--- src/rtl/fft_stage_controller.sv ---
// In-place radix-2 DIT FFT sequencer: walks LOG2N stages of N/2 butterfly pairs each.
// Define FFT_CTRL_TIMEOUT_EN to abort a pass when the butterfly stalls in WAIT_BF.
module fft_stage_controller #(
   parameter int N              = 8,
   parameter int LOG2N          = 3,
   parameter int TIMEOUT_CYCLES = 16
) (
   input  logic             clk,
   input  logic             reset,
   input  logic             start,
   output logic             busy,
   output logic             done,
   output logic             err,
   output logic             bf_start,
   input  logic             bf_done,
   output logic [LOG2N-1:0] addr_0,
   output logic [LOG2N-1:0] addr_1,
   output logic [LOG2N-2:0] tw_idx,
   output logic             wr_en,
   output logic [LOG2N-1:0] stage
);

   if (N != (1 << LOG2N) || LOG2N < 2 || TIMEOUT_CYCLES < 1) begin : g_bad_params
      $error("fft_stage_controller: inconsistent N / LOG2N / TIMEOUT_CYCLES");
   end

   typedef enum logic [2:0] {IDLE, ISSUE, WAIT_BF, WRITE, DONE} state_t;

   localparam logic [LOG2N-1:0] ONE    = LOG2N'(1);
   localparam logic [LOG2N-1:0] S_LAST = LOG2N'(LOG2N - 1);
   localparam logic [LOG2N-2:0] K_LAST = (LOG2N-1)'(N / 2 - 1);

   state_t           state_q, state_d;
   logic [LOG2N-1:0] s_q, s_d;
   logic [LOG2N-2:0] k_q, k_d;
   logic             busy_q, busy_d;
   logic             done_q, done_d;
   logic             bf_start_q, bf_start_d;
   logic             wr_en_q, wr_en_d;
   logic [LOG2N-1:0] addr_0_q, addr_0_d;
   logic [LOG2N-1:0] addr_1_q, addr_1_d;
   logic [LOG2N-2:0] tw_idx_q, tw_idx_d;

`ifdef FFT_CTRL_TIMEOUT_EN
   localparam int            TO_W    = $clog2(TIMEOUT_CYCLES + 1);
   localparam logic [TO_W-1:0] TO_LAST = TO_W'(TIMEOUT_CYCLES - 1);
   logic [TO_W-1:0] to_q, to_d;
   logic            err_q, err_d;
`endif

   // Upper leg: group base (grp * 2 * half) plus position inside the group.
   function automatic logic [LOG2N-1:0] leg0_addr(input logic [LOG2N-2:0] k,
                                                  input logic [LOG2N-1:0] s);
      logic [LOG2N-1:0] kk;
      logic [LOG2N-1:0] mask;
      kk   = {1'b0, k};
      mask = (ONE << s) - ONE;
      return ((kk >> s) << (s + ONE)) | (kk & mask);
   endfunction

   function automatic logic [LOG2N-2:0] tw_index(input logic [LOG2N-2:0] k,
                                                 input logic [LOG2N-1:0] s);
      logic [LOG2N-1:0] pos;
      pos = {1'b0, k} & ((ONE << s) - ONE);
      return (LOG2N-1)'(pos << (S_LAST - s));
   endfunction

   always_comb begin
      state_d  = state_q;
      s_d      = s_q;
      k_d      = k_q;
      addr_0_d = addr_0_q;
      addr_1_d = addr_1_q;
      tw_idx_d = tw_idx_q;
`ifdef FFT_CTRL_TIMEOUT_EN
      to_d     = to_q;
      err_d    = err_q;
`endif
      case (state_q)
         IDLE: begin
            if (start) begin
               s_d     = '0;
               k_d     = '0;
               state_d = ISSUE;
`ifdef FFT_CTRL_TIMEOUT_EN
               err_d   = 1'b0;
`endif
            end
         end
         ISSUE: begin
            state_d = WAIT_BF;
`ifdef FFT_CTRL_TIMEOUT_EN
            to_d    = '0;
`endif
         end
         WAIT_BF: begin
            if (bf_done) begin
               state_d = WRITE;
`ifdef FFT_CTRL_TIMEOUT_EN
            end else if (to_q == TO_LAST) begin
               err_d   = 1'b1;
               state_d = IDLE;
            end else begin
               to_d    = to_q + TO_W'(1);
`endif
            end
         end
         WRITE: begin
            if (k_q != K_LAST) begin
               k_d     = k_q + (LOG2N-1)'(1);
               state_d = ISSUE;
            end else if (s_q != S_LAST) begin
               k_d     = '0;
               s_d     = s_q + ONE;
               state_d = ISSUE;
            end else begin
               state_d = DONE;
            end
         end
         DONE:    state_d = IDLE;
         default: state_d = IDLE;
      endcase

      // Outputs are decoded from the next state so they register alongside it.
      busy_d     = (state_d != IDLE);
      bf_start_d = (state_d == ISSUE);
      wr_en_d    = (state_d == WRITE);
      done_d     = (state_d == DONE);
      if (state_d == ISSUE) begin
         addr_0_d = leg0_addr(k_d, s_d);
         addr_1_d = leg0_addr(k_d, s_d) + (ONE << s_d);
         tw_idx_d = tw_index(k_d, s_d);
      end
   end

   always_ff @(posedge clk or negedge reset) begin
      if (!reset) begin
         state_q    <= IDLE;
         s_q        <= '0;
         k_q        <= '0;
         busy_q     <= 1'b0;
         done_q     <= 1'b0;
         bf_start_q <= 1'b0;
         wr_en_q    <= 1'b0;
         addr_0_q   <= '0;
         addr_1_q   <= '0;
         tw_idx_q   <= '0;
`ifdef FFT_CTRL_TIMEOUT_EN
         to_q       <= '0;
         err_q      <= 1'b0;
`endif
      end else begin
         state_q    <= state_d;
         s_q        <= s_d;
         k_q        <= k_d;
         busy_q     <= busy_d;
         done_q     <= done_d;
         bf_start_q <= bf_start_d;
         wr_en_q    <= wr_en_d;
         addr_0_q   <= addr_0_d;
         addr_1_q   <= addr_1_d;
         tw_idx_q   <= tw_idx_d;
`ifdef FFT_CTRL_TIMEOUT_EN
         to_q       <= to_d;
         err_q      <= err_d;
`endif
      end
   end

   assign busy     = busy_q;
   assign done     = done_q;
   assign bf_start = bf_start_q;
   assign wr_en    = wr_en_q;
   assign addr_0   = addr_0_q;
   assign addr_1   = addr_1_q;
   assign tw_idx   = tw_idx_q;
   assign stage    = s_q;
`ifdef FFT_CTRL_TIMEOUT_EN
   assign err      = err_q;
`else
   assign err      = 1'b0;
`endif

endmodule

--- config.mk ---
export PLATFORM = ihp-sg13g2
export DESIGN_NAME = fft_stage_controller
export DESIGN_NICKNAME = d
export VERILOG_FILES = /design/src/rtl/fft_stage_controller.sv
export SDC_FILE = /design/constraint.sdc
export NUM_CORES = 1
export LEC_CHECK = 0
export BUFFER_PORTS_ARGS = -buffer_cell sg13g2_buf_2
export CAP_MARGIN = 20
export CORE_MARGIN = 30
export CORE_UTILIZATION = 45
export DETAILED_ROUTE_END_ITERATION = 8
export PLACE_DENSITY = 0.65
export REMOVE_ABC_BUFFERS = 1
export SETUP_SLACK_MARGIN = 0.02
export SLEW_MARGIN = 30
export SYNTH_ARGS = -nofsm -noshare
export SYNTH_HDL_FRONTEND = slang
export SYNTH_SLANG_ARGS = --single-unit
--- constraint.sdc ---
create_clock -name clk -period 1.45 [get_ports clk]
set_input_delay 0.2175 -clock clk [delete_from_list [all_inputs] [get_ports clk]]
set_output_delay 0.2175 -clock clk [all_outputs]
set_load 0.05 [all_outputs]
==> flow_summary.yaml, run 1 <==
cts:
  cts_setup_buffers: 0
  cts-buffers-inserted: 5
  root_buffer: "buf_2"
  cts_htree_levels: 2
  path_clk_slew_ns: 0.06
  cts_resized: 0
  insertion_delay_ns: 0.19
  cts.sinks: 19
  cts_hold_buf: 0
  cts_tree: "built"
  clockBufferDepth: 2
timing:
  fin_skew_ns: 0.00640
  hold_viol: 0
  period_share: 0.886
  worst_pin_slew_ns: 0.343
  min_period_ns: 1.29
  fin_tns_setup_ns: 0
  fmax_mhz: 778
  final_max_slew_viol_count: 0
  slew-limit-headroom: 0.863
  setup_slack_ns: 0.165
  setup_viol: 0
  rsz0062_at_grt: "false"
  drv_fanout: 0
critical_path:
  cp.arrival_ns: 1.35
  start_kind: "flip-flop"
  path_max_fanout: 8
  cp.required_ns: 1.52
  crit_type: "reg -> reg"
  crit_path_end_kind: "flip-flop"
cells_and_area:
  nNetsFinal: 140
  num_antenna_cells: 0
  multi_input_area_um2: 726
  drive_above_1_share: 0.185
  num-fill-cells: 218
  regArea_um2: 931
  area_delta_synth_final_pct: 13.9
placement:
  gp_congestion: 0.493
  place_hpwl_um: 2640
  portBuffers: 18
  dp_slack_ns: 0.193
routing:
  wire_per_inst_um: 24.3
  wirelength_um: 3280
  via_per_inst: 6.24
  dr.pass1.iters: 4
  dr.first_iter.drc_count: 72
  num_vias: 843
  drc: 0
  detail-route-antenna-nets: 0
die:
  ios: 20
  core.rowCount: 16
  fp.dieH_um: 122
  start_util: 0.465
  die_area_mm2: 0.0149
  tap_cells: 0
  coreArea_mm2: 0.00374
  die_w_um: 122
synth:
  synth_top_area_cell: "dfrbpq_1"
  netlist_instances: 106
  ys_types: 27
  synth.avg_cell_area_um2: 16.4
  synth-seq-area-share: 0.535
  synth-seq-cells: 19
  syn_area_mm2: 0.00174
  synth.top_cells.by_area: "dfrbpq_1 54%, o21ai_1 4.7%, nor2_1 4.6%, a22oi_1 3.7%, nand2_1 3.3%"
  yosys.area.top_type_share: 0.535
  ys_top_cells_by_count: "19 x dfrbpq_1, 11 x nor2_1, 9 x o21ai_1"
  ys_warn_count: 1
  ys_dominant_reg_cell: "dfrbpq_1"
  yosys.cell_count.top_type: "dfrbpq_1"
power_and_ir_drop:
  p_leak_nw: 117
  power_mw: 1.98
  vdd_drop_max_uv: 9570
  powerDensity_mw_per_mm2: 1000
grt:
  antenna_found_initial: 0
  grt_pass1_vias: 854
  grt_first_pass_wirelength_um: 5040
  overflow: 0
  grt_usage: 0.0320
  grt_max_degree: 9
job:
  cap_violations: 0
min_path:
  hold_class: "in -> reg"
outcome:
  status: "completed"
critical path, cell delays in order (launching register included):
cell	delay [ns]
dfrbpq_1	0.26
nand3b_1	0.16
buf_1	0.17
or3_1	0.19
a221oi_1	0.21
a21oi_1	0.07
o21ai_1	0.10
placed cells by master (no fill, tap or decap), types with 2 or more instances in the layout:
master	netlist	layout
nor2_1	11	11
buf_1	1	8
a21o_1	3	3
dfrbpq_1	19	19
nand2_1	8	8
a22oi_1	6	6
nor3_1	5	5
a221oi_1	2	2
or4_1	2	2
nand3_1	6	6
nor2b_1	3	3
a21oi_1	6	6
o21ai_1	9	9
nand2b_1	2	2
inv_1	7	8
nand3b_1	2	2
buf_2	1	23
and2_1	4	4
layout make-up:
cell class | count | area share
clock buffer | 5 | 0.0229
multi-input combinational | 75 | 0.366
sequential | 19 | 0.470
timing repair buffer | 26 | 0.112
clock inverter | 1 | 0.00275
inverter | 8 | 0.0229
tie | 1 | 0.00366
registers in the layout, summed over array words and instances (netlist names):
name      count
busy          1
state_q       3
wr_en         1
addr_0        3
addr_1        3
k_q           2
tw_idx        2
stage         3
bf_start      1
final timing paths:
path,startpoint,endpoint,slack [ns],cells past startpoint
worst max-delay path,state_q[0]$_DFF_PN0_,addr_1[2]$_DFFE_PN0P_,0.16,6
worst min-delay path,start,busy$_DFF_PN0_,0.20,3
worst max register to register,state_q[0]$_DFF_PN0_,addr_1[2]$_DFFE_PN0P_,0.16,6
worst min register to register,addr_0[0]$_DFFE_PN0P_,addr_0[0]$_DFFE_PN0P_,0.28,2
max in group asynchronous,reset,k_q[0]$_DFF_PN0_,0.93,2
min in group asynchronous,reset,tw_idx[0]$_DFFE_PN0P_,0.22,1
cell families after synthesis:
family	Yosys count	synth area share
muxes	1	0.0104
and+or+nand+nor	46	0.236
buffers and inverters	11	0.0438
DFF	19	0.535
other	1	0.00417
AOI/OAI and AO/OA	27	0.163
xor gates and xnor gates	1	0.00834
per-layer routing:
| layer | wire (µm) | GRT usage | share of wire |
|---|---|---|---|
| Metal2 | 1690 | 0.0760 | 0.51 |
| Metal3 | 1480 | 0.0544 | 0.45 |
| Metal4 | 103 | 0 | 0.031 |
| Metal5 | 9 | 0 | 0.0027 |
per-stage QoR:
step	cell area [µm²]	utilization	cells	hold slack, ns
after global placement	1930	0.516	129	0.273
final	1980	0.529	135	0.204
after floorplan	1710	-	103	0.315
after global routing	1980	0.529	135	0.185
after CTS	1980	0.529	135	0.192
after detailed placement	1930	0.516	129	0.275
power breakdown:
part           internal, mW  switching [mW]
Sequential            0.952          0.0829
Combinational         0.246           0.522
Clock                0.0706           0.111
Total                  1.27           0.715
(Power assumes the default switching activity.)
==> run 2, diff against run 1 <==
--- a/config.mk
+++ b/config.mk
@@ -7,9 +7,9 @@
 export LEC_CHECK = 0
 export BUFFER_PORTS_ARGS = -buffer_cell sg13g2_buf_2
 export CAP_MARGIN = 20
-export CORE_MARGIN = 30
-export CORE_UTILIZATION = 45
+export CORE_AREA = 25 25 88 91
 export DETAILED_ROUTE_END_ITERATION = 8
+export DIE_AREA = 0 0 113 116
 export PLACE_DENSITY = 0.65
 export REMOVE_ABC_BUFFERS = 1
 export SETUP_SLACK_MARGIN = 0.02
==> run 2 against run 1 <==
Net effect: die area down 12%; utilization fell by 3.7 points; via count shrank 0.71%; hold slack better by 0.014 ns; power down 0.37%; design area decreased by 0.37%; critical path depth unchanged; critical path type unchanged; critical endpoint is now addr_1[1]$_DFFE_PN0P_; largest cell class unchanged; largest power group unchanged.
==> flow_summary.yaml, run 2 (synthesized netlist as in run 1, its figures left out) <==
cells_and_area:
  nNetsFinal: 139
  finalNonFillerCells: 134
  num_antenna_cells: 0
  area_delta_synth_final_pct: 13.5
  drive_above_1_share: 0.187
  layout_common_cells: "23 x buf_2, 19 x dfrbpq_1, 11 x nor2_1, 9 x o21ai_1"
  final_common_cell: "buf_2"
die:
  tap_cells: 0
  start_util: 0.434
  coreArea_mm2: 0.00401
  die_w_um: 113
  fp.dieH_um: 116
  die_area_mm2: 0.0131
  ios: 20
  core.rowCount: 17
grt:
  grt_usage: 0.0364
  antenna_found_initial: 0
  grt_first_pass_wirelength_um: 5180
  grt_pass1_vias: 864
  grt_max_degree: 9
  overflow: 0
cts:
  cts_htree_levels: 2
  root_buffer: "buf_2"
  cts_setup_buffers: 0
  insertion_delay_ns: 0.20
  cts.sinks: 19
  cts_tree: "built"
  path_clk_slew_ns: 0.07
  cts-buffers-inserted: 5
  cts_hold_buf: 0
  cts_resized: 0
  clockBufferDepth: 2
timing:
  rsz0062_at_grt: "false"
  fmax_mhz: 781
  min_period_ns: 1.28
  period_share: 0.884
  hold_viol: 0
  worst_pin_slew_ns: 0.330
  final_max_slew_viol_count: 0
  drv_fanout: 0
  slew-limit-headroom: 0.868
  fin_hold_ws_ns: 0.218
  setup_viol: 0
  fin_tns_setup_ns: 0
  fin_skew_ns: 0.0127
placement:
  place_hpwl_um: 2530
  portBuffers: 18
  gp_congestion: 0.485
  dp.cells: 128
outcome:
  status: "completed"
routing:
  wirelength_um: 3190
  num_vias: 837
  drc: 0
  via_per_inst: 6.25
  wire_per_inst_um: 23.8
  dr.pass1.iters: 4
  dr.first_iter.drc_count: 74
  detail-route-antenna-nets: 0
critical_path:
  crit_type: "reg -> reg"
  crit_path_end_kind: "flip-flop"
  start_kind: "flip-flop"
  cp.required_ns: 1.51
  cp.arrival_ns: 1.34
  path_max_fanout: 8
power_and_ir_drop:
  powerDensity_mw_per_mm2: 1000
  vdd_drop_max_uv: 4100
  p_leak_nw: 130
job:
  cap_violations: 0
min_path:
  hold_class: "in -> async"
==> run 2: area by class of cell <==
type	instances	area [µm²]
fill	258	2040
sequential	19	931
multi-input combinational	75	726
timing repair buffer	25	214
clock buffer	5	45.4
inverter	8	45.4
tie	1	7.26
clock inverter	1	5.44
==> run 2: metrics by stage <==
stage	util	setup WS (ns)	cell area [µm²]	power, mW
after floorplan	-	0.109	1710	1.59
after global placement	0.480	0.217	1920	1.80
after detailed placement	0.480	0.188	1920	1.81
after CTS	0.492	0.164	1970	1.99
after global routing	0.492	0.0220	1970	2.10
final	0.492	0.169	1970	1.98
==> run 2: worst max-delay path: stages, from the launching register on <==
cell	delay, ns
dfrbpq_1	0.23
nand3b_1	0.19
buf_1	0.19
or4_1	0.22
nand3_1	0.08
a22oi_1	0.12
a22oi_1	0.11
==> run 2: final timing paths <==
kind,start,to,slack [ns],cells past startpoint
worst max register to register,state_q[2]$_DFF_PN0_,addr_1[1]$_DFFE_PN0P_,0.17,6
min in group clk,start,busy$_DFF_PN0_,0.22,3
max in group asynchronous,reset,state_q[1]$_DFF_PN0_,0.91,2
worst min-delay path,reset,tw_idx[1]$_DFFE_PN0P_,0.22,1
worst min register to register,addr_0[0]$_DFFE_PN0P_,addr_0[0]$_DFFE_PN0P_,0.30,2
worst max-delay path,state_q[2]$_DFF_PN0_,addr_1[1]$_DFFE_PN0P_,0.17,6
==> run 2: metal layers <==
layer | part of all wire | wire, µm | GRT usage | vias to the layer above
Metal2 | 0.52 | 1670 | 0.0921 | 382
Metal4 | 0.0088 | 28 | 0 | 0
Metal3 | 0.47 | 1490 | 0.0568 | 12
Metal1 | - | - | - | 443
Metal5 | 0 | 0 | 0 | -
==> run 2: report_power, final <==
group	internal, mW	switching [mW]	total (mW)
registers	0.952	0.0837	1.04
logic	0.243	0.514	0.758
clock network	0.0707	0.113	0.184
